File: src/rtl/alu_cmd_issuer.sv
// Byte-serial command front end for an ALU: collects operands and a function code
// from an RX byte stream, fires the ALU once, and streams the result back out LSB first.
module alu_cmd_issuer #(
  parameter int WIDTH   = 16,
  parameter int TIMEOUT = 15
) (
  input  logic               clk,
  input  logic               RST,
  input  logic [7:0]         RX_DATA,
  input  logic               RX_VALID,
  output logic [WIDTH-1:0]   A,
  output logic [WIDTH-1:0]   B,
  output logic [3:0]         ALU_FUN,
  output logic               ALU_EN,
  input  logic [2*WIDTH-1:0] ALU_OUT,
  input  logic               OUT_VALID,
  output logic [7:0]         TX_DATA,
  output logic               TX_VALID,
  input  logic               TX_READY,
  output logic               BUSY,
  output logic               ERR,
  output logic [2:0]         dbg_state
);

  localparam int NB  = WIDTH / 8;
  localparam int NRB = 2 * NB;
  localparam int BCW = (NRB > 1) ? $clog2(NRB) : 1;
  localparam int TW  = (TIMEOUT > 0) ? $clog2(TIMEOUT + 1) : 1;
  localparam logic [BCW-1:0] LAST_BYTE = BCW'(NRB - 1);
  localparam logic [TW-1:0]  TC_LAST   = TW'(TIMEOUT - 1);

  typedef enum logic [2:0] {
    IDLE    = 3'd0,
    GET_OP  = 3'd1,
    GET_FUN = 3'd2,
    ISSUE   = 3'd3,
    WAIT    = 3'd4,
    SEND    = 3'd5
  } state_t;

  state_t             state, next_state;
  logic [BCW-1:0]     byte_cnt;
  logic [TW-1:0]      tcnt;
  logic [2*WIDTH-1:0] result;
  logic               err_q;
  logic [7:0]         tx_byte;

  logic byte_clr, byte_inc, op_load, fun_load;
  logic tcnt_clr, tcnt_inc, capture, err_set;

  // TX handshake: a byte moves on a rising edge where TX_VALID && TX_READY; while
  // TX_READY is low the same byte stays on TX_DATA and TX_VALID stays high.
  assign ALU_EN    = (state == ISSUE);
  assign BUSY      = (state != IDLE);
  assign TX_VALID  = (state == SEND);
  assign TX_DATA   = TX_VALID ? tx_byte : 8'h00;
  assign ERR       = err_q;
  assign dbg_state = state;

  always_ff @(posedge clk or negedge RST) begin
    if (!RST) state <= IDLE;
    else      state <= next_state;
  end

  always_comb begin
    next_state = state;
    byte_clr   = 1'b0;
    byte_inc   = 1'b0;
    op_load    = 1'b0;
    fun_load   = 1'b0;
    tcnt_clr   = 1'b0;
    tcnt_inc   = 1'b0;
    capture    = 1'b0;
    err_set    = 1'b0;
    case (state)
      IDLE: begin
        if (RX_VALID) begin
          if (RX_DATA == 8'hCC) begin
            next_state = GET_OP;
            byte_clr   = 1'b1;
          end else if (RX_DATA == 8'hDD) begin
            next_state = GET_FUN;
          end else begin
            err_set = 1'b1;
          end
        end
      end
      GET_OP: begin
        if (RX_VALID) begin
          op_load = 1'b1;
          if (byte_cnt == LAST_BYTE) begin
            next_state = GET_FUN;
            byte_clr   = 1'b1;
          end else begin
            byte_inc = 1'b1;
          end
        end
      end
      GET_FUN: begin
        if (RX_VALID) begin
          fun_load   = 1'b1;
          next_state = ISSUE;
        end
      end
      ISSUE: begin
        err_set    = RX_VALID;
        tcnt_clr   = 1'b1;
        next_state = WAIT;
      end
      WAIT: begin
        err_set = RX_VALID;
        // A result arriving on the expiry cycle still counts as a result.
        if (OUT_VALID) begin
          capture    = 1'b1;
          byte_clr   = 1'b1;
          next_state = SEND;
        end else if (tcnt == TC_LAST) begin
          err_set    = 1'b1;
          next_state = IDLE;
        end else begin
          tcnt_inc = 1'b1;
        end
      end
      SEND: begin
        err_set = RX_VALID;
        if (TX_READY) begin
          if (byte_cnt == LAST_BYTE) begin
            byte_clr   = 1'b1;
            next_state = IDLE;
          end else begin
            byte_inc = 1'b1;
          end
        end
      end
      default: next_state = IDLE;
    endcase
  end

  always_ff @(posedge clk or negedge RST) begin
    if (!RST) begin
      A        <= '0;
      B        <= '0;
      ALU_FUN  <= '0;
      result   <= '0;
      byte_cnt <= '0;
      tcnt     <= '0;
      err_q    <= 1'b0;
    end else begin
      err_q <= err_set;
      if (byte_clr)      byte_cnt <= '0;
      else if (byte_inc) byte_cnt <= byte_cnt + 1'b1;
      if (tcnt_clr)      tcnt <= '0;
      else if (tcnt_inc) tcnt <= tcnt + 1'b1;
      if (capture)  result  <= ALU_OUT;
      if (fun_load) ALU_FUN <= RX_DATA[3:0];
      // Operand bytes arrive A first, then B, each least significant byte first.
      if (op_load) begin
        for (int i = 0; i < NB; i++) begin
          if (byte_cnt == BCW'(i))      A[i*8 +: 8] <= RX_DATA;
          if (byte_cnt == BCW'(NB + i)) B[i*8 +: 8] <= RX_DATA;
        end
      end
    end
  end

  always_comb begin
    tx_byte = 8'h00;
    for (int i = 0; i < NRB; i++) begin
      if (byte_cnt == BCW'(i)) tx_byte = result[i*8 +: 8];
    end
  end

endmodule
File: config.mk
export PLATFORM = asap7
export DESIGN_NAME = alu_cmd_issuer
export DESIGN_NICKNAME = d
export VERILOG_FILES = /design/src/rtl/alu_cmd_issuer.sv
export SDC_FILE = /design/constraint.sdc
export NUM_CORES = 1
export LEC_CHECK = 0
export BUFFER_PORTS_ARGS = -buffer_cell BUFx2_ASAP7_75t_R
export CAP_MARGIN = 40
export CORE_MARGIN = 1
export CORE_UTILIZATION = 30
export CORNER = TC
export CTS_BUF_LIST = BUFx4_ASAP7_75t_R BUFx8_ASAP7_75t_R BUFx16f_ASAP7_75t_R
export CTS_CLUSTER_SIZE = 20
export DETAILED_ROUTE_END_ITERATION = 8
export HOLD_SLACK_MARGIN = 12.0
export SYNTH_ARGS = -nofsm -noshare
export SYNTH_HDL_FRONTEND = slang
export SYNTH_SLANG_ARGS = --single-unit
File: constraint.sdc
# times in ps, capacitances in fF
create_clock -name clk -period 760 [get_ports clk]
set_clock_uncertainty 20 [all_clocks]
set_input_delay 38 -clock clk [delete_from_list [all_inputs] [get_ports clk]]
set_output_delay 38 -clock clk [all_outputs]
set_load 5 [all_outputs]
## Word level (Yosys, flattened, before mapping)

Cells that the tools add are included.
Widths: inputs -> output; s select.

| storage, ports and cells | value |
|---|---|
| bits in registers | 78 |
| output and inout bits | 51 |

| cells by class | value |
|---|---|
| $add $sub $neg | 2 |
| equal/unequal tests | 19 |
| muxes and demuxes | 45 |
| reductions and logical operators | 11 |

Operators with widths:

| kind | count |
|---|---|
| $mux 8 | 5 |
| $mux 3 | 10 |
| $mux 1 | 22 |
| $pmux 3 s6 | 1 |
| $eq 8x8->1 const B | 2 |
| $mux 4 | 2 |
| $ne 2x2->1 const B | 4 |
| $reduce_and 2->1 | 4 |
| $reduce_and 8->1 | 1 |
| $eq 3x2->1 const B | 2 |
| $eq 3x3->1 const B | 2 |
| $ne 3x3->1 const B | 2 |
| $add 4x1->4 const B | 1 |
| $eq 2x2->1 const B | 2 |
| $eq 4x4->1 const B | 1 |
| $mux 2 | 2 |
| $ne 2x1->1 const B | 2 |
| $pmux 1 s4 | 1 |
| $reduce_bool 2->1 | 2 |
| $eq 3x1->1 const B | 1 |
| $logic_not 3->1 | 1 |
| $pmux 1 s3 | 1 |
| $reduce_bool 3->1 | 1 |
| $add 2x1->2 const B | 1 |
| other kinds (4) | 4 |

## Longest topological paths before layout

Gate-level depths: netlist of run 1.

| depth | value |
|---|---|
| depth after elaboration | 6 |
| depth in mapped cells | 7 |
| depth with buffers taken out | 5 |

## Worst setup path after synthesis of run 1

OpenSTA, ideal clock, no wires.

| timing | value |
|---|---|
| path kind | flip-flop to flip-flop |
| from | register state[2] (netlist: dbg_state[2]) |
| to | register state[0] (netlist: dbg_state[0]) |
| library setup time | 8.4 ps |
| data arrival time | 255.5 ps |
| required time | 731.6 ps |
| path slack | 476.1 ps |
| stages on the path, launching flop included | 7 |
| buffers on the path | 1 |
| cell sequence | DFFASRHQNx1 BUFx6f OR3x1 OA21x2 OA221x2 OA211x2 AO21x2 |

| between the ends | value |
|---|---|
| word-level cells in the longest chain between the ends | 3 |

Ends and longest elaborated chain:

| what | RTL line | text |
|---|---|---|
| from (decl) | 41 | `state_t state, next_state;` |
| from (signal assigned) | 62 | `else state <= next_state;` |
| $eq 3x3->1, or another cell as far along | 75 | `case (state)` |
| $ne 3x3->1 (no source line), or another cell as far along | - |  |
| $reduce_and 8->1 (no source line) | - |  |

Parallel ways exist; a longest one is shown, timed or not.
A chain may end at the register's enable or synchronous reset.

## Final worst setup path of run 1

| timing | value |
|---|---|
| from | register byte_cnt[0] |
| to | output port TX_DATA[0] |

| between the ends | value |
|---|---|
| word-level cells in the longest chain between the ends | 6 |

Ends and longest elaborated chain:

| what | RTL line | text |
|---|---|---|
| from (decl) | 42 | `logic [BCW-1:0] byte_cnt;` |
| from (signal assigned) | 151 | `else if (byte_inc) byte_cnt <= byte_cnt + 1'b1;` |
| $logic_not 2->1 | 169 | `if (byte_cnt == BCW'(i)) tx_byte = result[i*8 +: 8];` |
| $mux 8 (3 in a row) | 169 |  |
| $mux 8 (*) | 169 |  |
| $mux 8 (*) | 56 | `assign TX_DATA = TX_VALID ? tx_byte : 8'h00;` |
| to (decl) | 17 | `output logic [7:0] TX_DATA,` |

Mark *: on every way between the ends. The rest lies on a longest branch, timed or not.

==> results of run 1 <==
-- timing repair --
| action | CTS | global route |
|---|---|---|
| setup buffers | 0 | 0 |
| hold endpoints to repair | 108 | 8 |
| hold buffers | 121 | 4 |
-- sequential cells by signal (all words and copies together), names as in the netlist --
signal and flops:
B 16, ERR 1, dbg_state 3, ALU_FUN 4, result 32, tcnt 4, A 16, byte_cnt 2
-- cell usage after synthesis, drive strengths merged --
| master | number | share of area [%] |
|---|---|---|
| AO221 | 1 | 0.25 |
| NAND3 | 1 | 0.28 |
| AO21 | 71 | 11 |
| INV | 62 | 4.8 |
| OAI21 | 4 | 0.80 |
| OA211 | 18 | 3.6 |
| OR2 | 1 | 0.15 |
| BUF | 29 | 4.3 |
| AND2 | 4 | 0.60 |
| AND3 | 18 | 2.7 |
| AO31 | 1 | 0.40 |
| AND4 | 19 | 3.3 |
| DFFASRHQN | 78 | 51 |
| OR3 | 7 | 1.1 |
| OA21 | 22 | 3.9 |
| TIEHI | 1 | 0.075 |
| XNOR2 | 2 | 0.55 |
| OA221 | 1 | 0.40 |
| AOI22 | 1 | 0.25 |
| NOR2 | 42 | 6.3 |
| NAND2 | 23 | 3.6 |
| AOI211 | 1 | 0.30 |
| OR4 | 4 | 0.70 |
-- cells by family after synthesis --
group,count (synthesis),share of synthesized area [%]
compound gates,120,20.6
xor+xnor,2,0.552
buf+inv,91,9.11
flops,78,50.9
other cells,1,0.0753
simple gates,119,18.7
-- area by class of cell --
class | count | area, um^2
clock buffers | 11 | 1.27
tie cells | 78 | 3.41
repair buffers | 225 | 17.2
inverters | 62 | 2.77
flip-flops and latches | 78 | 29.6
multi-input cells | 241 | 23.2
well taps | 102 | 2.97
fillers | 938 | 111
clock inverters | 4 | 0.262
-- how the worst max path moves through the flow --
stage,from,to,slack (ps),cells past startpoint
final,byte_cnt[0]$_DFFE_PN0P_,TX_DATA[0],293,4
after global routing,byte_cnt[0]$_DFFE_PN0P_,TX_DATA[7],276,4
after CTS,byte_cnt[0]$_DFFE_PN0P_,TX_DATA[0],296,4
after detailed placement,dbg_state[0]$_DFFE_PN0P_,byte_cnt[1]$_DFFE_PN0P_,357,5
after global placement,dbg_state[0]$_DFFE_PN0P_,byte_cnt[1]$_DFFE_PN0P_,365,5
after floorplan,dbg_state[2]$_DFFE_PN0P_,dbg_state[0]$_DFFE_PN0P_,476,6
-- per-layer routing --
layer	track usage, %	part of all wire [%]	up-vias
M3	14.3	50	307
M1	-	-	1850
M2	15.5	37	2604
M5	1.08	1.8	0
M4	3.19	12	35
M7	0	0	-
M6	0	0	0
-- worst max-delay path: cells and delay by family, from the launching register on --
| kind | cells | cell delay (ps) |
|---|---|---|
| DFF | 1 | 136 |
| buffers and inverters | 2 | 110 |
| AOI/OAI and AO/OA | 2 | 95 |
-- per-stage QoR --
stage | utilization [%] | area, um^2 | setup WS, ps
floorplan | - | 61.4 | 476
CTS | 42.0 | 80.3 | 296
global placement | 36.1 | 69.1 | 365
detailed placement | 36.6 | 70.0 | 357
finish | 42.2 | 80.6 | 293
global route | 42.2 | 80.6 | 276
-- power breakdown --
group | switching (mW) | internal [mW] | total [mW]
sequential | 0.0500 | 0.187 | 0.237
combinational | 0.165 | 0.157 | 0.322
clock | 0.0413 | 0.0317 | 0.0729
total | 0.256 | 0.376 | 0.633
==> reports/qor.yml, run 1 <==
critical_path:
  reg2reg_to: "byte_cnt[1]$_DFFE_PN0P_"
  r2r-start: "dbg_state[0]$_DFFE_PN0P_"
  reg2regPathDepth: 5
  worstPathArrival_ps: 409
  crit_type: "reg2out"
  crit_fanout: 27
  reg2reg_slack_ps: 353
  start_kind: "register"
  slowest_stage: "DFFASRHQNx1"
  required_ps: 702
  crit_chain: "INVx1 > OA211x2 > OA21x2 > BUFx2"
  slowest_delay_ps: 136
  endpoint_kind: "output port"
routing:
  drc: 0
  m3_length_um: 704
  via_per_inst: 5.99
  ant_nets: 0
  wl_m2_um: 522
  drt_pass1_iterations: 4
  wl_m4_um: 170
  finalWirelength_um: 1420
  vias: 4796
  drt_iter0_drc: 126
  routedWlPerCell_um: 1.78
floorplanning:
  dieWidth_um: 15.9
  start_util_pct: 30.4
  ioPinCount: 96
  row_count: 51
  dieArea_um2: 253
  core_um2: 191
  fp.dieH_um: 15.9
timing:
  setup_tns_ps: 0
  min_period_ps: 467
  tightest_slew_ps: 221
  rsz0062_at_grt: "false"
  period_share_pct: 61.4
  finalMaxSlewViolations: 0
  holdWs_ps: 19.0
  max_freq_mhz: 2140
  hold_violations: 0
  finalSetupViolations: 0
  maxSlewHeadroom_pct: 31.0
place:
  io_buffers: 95
  dp_hpwl_um: 982
  placed_cells: 661
  gp_congestion: 0.570
clock_tree:
  root_buffer: "BUFx4"
  clk-insertion-delay-late_ps: 64
  clkSinkCount: 78
  cts.path.max_buffers: 2
  cts_tree: "done"
  cts_buffers: 9
  cts_resized: 0
  clk_pin_slew_ps: 23
  cts-htree-levels: 3
min_path:
  holdPathEnd: "B[14]$_DFFE_PN0P_"
  hp-start: "RX_DATA[6]"
  hold_class: "in2reg"
  min_path_cells: 4
power_and_ir_drop:
  p_per_area_nw_per_um2: 7850
  p_leak_nw: 55.3
  finalPower_mw: 0.633
  ir_drop_v: 0.00151
layout:
  mostFrequentLayoutCells: "BUFx2 (220), DFFASRHQNx1 (78), TIEHIx1 (78)"
  area_growth_pct: 38.8
  final_common_cell: "BUFx2"
  drive_gt1_share_pct: 42.1
  num_antenna_cells: 0
  finalNonFillerCells: 801
  nets: 740
synth:
  synth.avg_cell_area_um2: 0.141
  yosysWarnings: 1
  synthCells: 411
  synth_cell_types: 30
  netlist_area_um2: 58.1
  ys_ff_latch: 78
  synth-seq-area-share_pct: 50.9
global_route:
  track_usage_pct: 6.99
  grt_max_degree: 47
  grt_pass1_wl_um: 2230
  grt_pass1_vias: 4470
  grt_overflow_total: 0
status:
  status: "finished, final reports clean"
job:
  cap_violations: 0
Power figures use the tool's default switching activity.
==> inputs of run 2 (changes only) <==
==> constraint.sdc (replaced) <==
# times in ps, capacitances in fF
create_clock -name clk -period 486 [get_ports clk]
set_clock_uncertainty 20 [all_clocks]
set_input_delay 24.3 -clock clk [delete_from_list [all_inputs] [get_ports clk]]
set_output_delay 24.3 -clock clk [all_outputs]
set_load 5 [all_outputs]
==> reports/qor.yml, run 2 (same netlist as run 1, synthesis figures left out) <==
floorplanning:
  core_um2: 191  # unchanged
  dieWidth_um: 15.9  # unchanged
  fp.dieH_um: 15.9  # unchanged
  ioPinCount: 96  # unchanged
  row_count: 51  # unchanged
  start_util_pct: 30.4  # unchanged
  dieArea_um2: 253  # unchanged
routing:
  m3_length_um: 739  # +5.0%
  vias: 5047  # +5.2%
  finalWirelength_um: 1470  # +3.4%
  drt_iter0_drc: 200  # +59%
  routedWlPerCell_um: 1.73  # -2.4%
  wl_m2_um: 533  # +2.1%
  via_per_inst: 5.95  # -0.60%
  drc: 0  # unchanged
  ant_nets: 0  # unchanged
  drt_pass1_iterations: 2  # -2
  wl_m4_um: 168  # -1.2%
clock_tree:
  cts-htree-levels: 3  # unchanged
  clk-insertion-delay-late_ps: 64  # about the same
  cts_resized: 0  # unchanged
  cts_buffers: 9  # unchanged
  clk_pin_slew_ps: 25  # about the same
  root_buffer: "BUFx4"
  clkSinkCount: 78  # unchanged
  cts.path.max_buffers: 2  # unchanged
  cts_tree: "done"
  post-cts-setup-buffers: 0  # unchanged
min_path:
  hold_class: "in2async"
layout:
  largest_register: "result"
  nets: 786  # +6.2%
  largest_reg_flops: 32  # unchanged
  area_growth_pct: 43.5
  finalNonFillerCells: 848  # +5.9%
  num_antenna_cells: 0  # unchanged
  final_common_cell: "BUFx2"
  reg_top3: "result (32), A (16), B (16)"
  final_core_util_pct: 43.6  # +1.4 points
  drive_gt1_share_pct: 45.7  # +3.7 points
  mostFrequentLayoutCells: "BUFx2 (264), DFFASRHQNx1 (78), TIEHIx1 (78)"
critical_path:
  reg2reg_slack_ps: 122  # -230 ps
  worstPathArrival_ps: 341  # -68 ps
  crit_type: "reg2out"
  start_kind: "register"
  crit_fanout: 12  # -56%
  required_ps: 442  # -260 ps
  endpoint_kind: "output port"
global_route:
  grt_overflow_total: 0  # unchanged
  grt_pass1_vias: 4657  # +4.2%
  grt_max_degree: 68  # +45%
  grt_pass1_wl_um: 2260  # +1.4%
  track_usage_pct: 7.05  # +0.061 points
place:
  placed_cells: 663  # +0.30%
  pre_cts_ws_ps: 135  # -222 ps
  gp_congestion: 0.541  # -5.0%
  io_buffers: 95  # unchanged
  dp_hpwl_um: 934  # -4.9%
timing:
  rsz0062_at_grt: "false"
  tightest_slew_ps: 162  # -58.4 ps
  fin_ws_ps: 101  # -192 ps
  setup_tns_ps: 0  # unchanged
  hold_violations: 0  # unchanged
  finalMaxSlewViolations: 0  # unchanged
  max_freq_mhz: 2590
  min_period_ps: 385
  maxSlewHeadroom_pct: 49.3  # +18 points
  period_share_pct: 79.3
  finalSetupViolations: 0  # unchanged
power_and_ir_drop:
  p_leak_nw: 57.1  # +3.3%
  p_per_area_nw_per_um2: 12000  # +53%
  ir_drop_v: 0.00247  # +64%
job:
  cap_violations: 0  # unchanged
status:
  status: "finished, final reports clean"
==> run 2: area by class of cell <==
| cell class | count | area, um^2 |
|---|---|---|
| multi-input combinational | 241 | 23.2 |
| inverter | 62 | 2.77 |
| clock inverter | 6 | 0.452 |
| tie | 78 | 3.41 |
| tap | 102 | 2.97 |
| clock buffer | 10 | 1.02 |
| fill | 942 | 108 |
| timing repair buffer | 271 | 20.0 |
| sequential | 78 | 29.6 |
==> run 2: path summary, 6_finish.rpt <==
path,endpoint,from,cells past startpoint
max in group asynchronous,A[0]$_DFFE_PN0P_,RST,5
hold / removal,ALU_FUN[3]$_DFFE_PN0P_,RST,6
hold reg to reg,B[1]$_DFFE_PN0P_,B[1]$_DFFE_PN0P_,2
min in group clk,A[15]$_DFFE_PN0P_,RX_DATA[7],5
setup / recovery,TX_DATA[0],dbg_state[2]$_DFFE_PN0P_,4
setup reg to reg,result[14]$_DFFE_PN0P_,dbg_state[2]$_DFFE_PN0P_,6
==> run 2: where the power goes <==
group	total (mW)	internal (mW)	switching, mW
logic	0.537	0.257	0.280
clock network	0.111	0.0419	0.0689
registers	0.352	0.293	0.0596
==> run 2: worst max-delay path: stages, from the launching register on <==
cell and delay [ps]:
DFFASRHQNx1 104, INVx2 40, AND3x1 64, OA21x2 35, BUFx2 29
==> run 2: metal layers <==
| layer | share of wire (%) | vias to the layer above | GRT usage [%] |
|---|---|---|---|
| M7 | 0 | - | 0 |
| M4 | 11 | 43 | 2.76 |
| M5 | 2.0 | 0 | 1.29 |
| M2 | 36 | 2744 | 15.8 |
| M1 | - | 1943 | - |
| M3 | 50 | 317 | 14.5 |
| M6 | 0 | 0 | 0 |
==> run 2: what timing repair did <==
item / 4_1_cts / 5_1_grt
setup endpoints to repair: 0 / 0
hold endpoints to repair: 112 / 32
hold buffers: 137 / 32
==> run 2: stage by stage <==
step	total power [mW]	hold WS (ps)	instance area [um^2]
2_1_floorplan	0.740	-16.9	61.4
3_3_place_gp	0.814	29.0	69.5
3_5_place_dp	0.818	29.1	69.5
4_1_cts	0.995	4.49	81.0
5_1_grt	1.04	9.49	83.3
6_report	1.00	12.3	83.3
==> inputs of run 3 (changes only) <==
==> constraint.sdc (replaced) <==
# times in ps, capacitances in fF
create_clock -name clk -period 390 [get_ports clk]
set_clock_uncertainty 20 [all_clocks]
set_input_delay 19.5 -clock clk [delete_from_list [all_inputs] [get_ports clk]]
set_output_delay 19.5 -clock clk [all_outputs]
set_load 5 [all_outputs]
==> reports/qor.yml, run 3 (same netlist as run 1, synthesis figures left out) <==
min_path:
  hp-start: "RX_VALID"
  hold_class: "in2reg"
critical_path:
  crit_fanout: 12  # unchanged
  crit_type: "reg2out"
  slowest_delay_ps: 103  # about the same
  worstPathArrival_ps: 332  # -9 ps
  reg2reg_slack_ps: 28  # -94 ps
  crit_end: "TX_DATA[3]"
  endpoint_kind: "output port"
  reg2regPathDepth: 6  # unchanged
  worstSetupStartpoint: "dbg_state[2]$_DFFE_PN0P_"
  crit_chain: "INVx2 > AND3x1 > OA21x2 > BUFx2"
  r2r-start: "dbg_state[2]$_DFFE_PN0P_"
  required_ps: 351  # -91 ps
  start_kind: "register"
  slowest_stage: "DFFASRHQNx1"
  reg2reg_to: "result[15]$_DFFE_PN0P_"
floorplanning:
  ioPinCount: 96  # unchanged
  dieWidth_um: 15.9  # unchanged
  dieArea_um2: 253  # unchanged
  row_count: 51  # unchanged
  fp.dieH_um: 15.9  # unchanged
  start_util_pct: 30.4  # unchanged
  core_um2: 191  # unchanged
layout:
  mostFrequentLayoutCells: "BUFx2 (267), DFFASRHQNx1 (78), TIEHIx1 (78)"
  multi_input_area_um2: 23.2  # unchanged
  finalNonFillerCells: 852  # +0.47%
  largest_reg_flops: 32  # unchanged
  fillCellCount: 980  # +4.0%
  num_antenna_cells: 0  # unchanged
  seqCellArea_um2: 29.6  # unchanged
  drive_gt1_share_pct: 46.1  # +0.42 points
  reg_top3: "result (32), A (16), B (16)"
  largest_register: "result"
  nets: 790  # +0.51%
  final_common_cell: "BUFx2"
  area_growth_pct: 44.2
  final_core_util_pct: 43.8  # +0.21 points
routing:
  wl_m2_um: 538  # +0.94%
  m3_length_um: 697  # -5.7%
  drt_iter0_drc: 148  # -26%
  drt_pass1_iterations: 3  # +1
  drc: 0  # unchanged
  ant_nets: 0  # unchanged
  finalWirelength_um: 1430  # -2.9%
  routedWlPerCell_um: 1.68  # -3.3%
  wl_m4_um: 158  # -6.0%
  vias: 4947  # -2.0%
  via_per_inst: 5.81  # -2.4%
timing:
  min_period_ps: 372
  fin_ws_ps: 18.2  # -82.4 ps
  maxSlewHeadroom_pct: 50.2  # +0.88 points
  max_freq_mhz: 2690
  finalMaxSlewViolations: 0  # unchanged
  period_share_pct: 95.3
  tightest_slew_ps: 159  # -2.82 ps
  setup_tns_ps: 0  # unchanged
  hold_violations: 0  # unchanged
  finalSetupViolations: 0  # unchanged
  rsz0062_at_grt: "false"
  holdWs_ps: 15.1  # +2.76 ps
clock_tree:
  post-cts-setup-buffers: 0  # unchanged
  cts-htree-levels: 3  # unchanged
  clk-insertion-delay-late_ps: 64  # about the same
  cts_tree: "done"
  clk_pin_slew_ps: 24  # about the same
  cts.path.max_buffers: 2  # unchanged
  root_buffer: "BUFx4"
  cts_buffers: 9  # unchanged
  clkSinkCount: 78  # unchanged
job:
  cap_violations: 0  # unchanged
place:
  pre_cts_ws_ps: 59.6  # -75.6 ps
  dp_hpwl_um: 943  # +1.0%
  io_buffers: 95  # unchanged
  placed_cells: 664  # +0.15%
  gp_congestion: 0.550  # +1.6%
global_route:
  grt_overflow_total: 0  # unchanged
  grt_pass1_vias: 4541  # -2.5%
  grt_pass1_wl_um: 2190  # -3.4%
  grt_max_degree: 65  # -4.4%
  track_usage_pct: 6.80  # -0.25 points
status:
  status: "finished, final reports clean"
power_and_ir_drop:
  p_leak_nw: 57.6  # +0.81%
  ir_drop_v: 0.00310  # +25%
  p_per_area_nw_per_um2: 14900  # +24%
## run 3: critical path, delay by kind of cell (launching register included)
family / cells / cell delay [ps]
simple gates: 1 / 59
buf+inv: 2 / 69
compound gates: 1 / 35
flops: 1 / 103
## run 3: power breakdown
part	total, mW	leakage (nW)	internal [mW]	switching [mW]
clock	0.143	1.81	0.0623	0.0802
combinational	0.661	42.7	0.323	0.338
sequential	0.447	13.0	0.365	0.0816
## run 3: cell type report
cell class,count,area share [%]
inverter,62,3.33
timing repair buffer,275,24.2
sequential,78,35.3
clock inverter,4,0.313
tap,102,3.55
multi-input combinational,241,27.7
clock buffer,12,1.55
tie,78,4.07
## run 3: how the worst min path moves through the flow
stage	to	cells past startpoint
2_1_floorplan	ALU_FUN[0]$_DFFE_PN0P_	0
3_3_place_gp	result[1]$_DFFE_PN0P_	2
3_5_place_dp	result[25]$_DFFE_PN0P_	2
4_1_cts	tcnt[1]$_DFFE_PN0P_	4
5_1_grt	A[12]$_DFFE_PN0P_	5
6_report	byte_cnt[0]$_DFFE_PN0P_	5
## run 3: per-layer routing
layer	track usage, %	up-vias	part of all wire (%)
M3	13.6	298	49
M5	1.52	0	2.3
M2	15.1	2655	38
M4	3.05	43	11
M6	0	0	0
M1	-	1951	-
M7	0	-	0
## run 3: metrics by stage
step	total power, mW	cell area (um^2)
finish	1.25	83.7
global route	1.30	83.7
CTS	1.25	81.2
detailed placement	1.02	69.6
global placement	1.02	69.6
floorplan	0.922	61.4
## run 3: timing repair
| action | 4_1_cts | 5_1_grt |
|---|---|---|
| hold endpoints to repair | 111 | 41 |
| gates resized for setup | 0 | 1 |
| setup endpoints to repair | 0 | 8 |
| hold buffers | 137 | 35 |
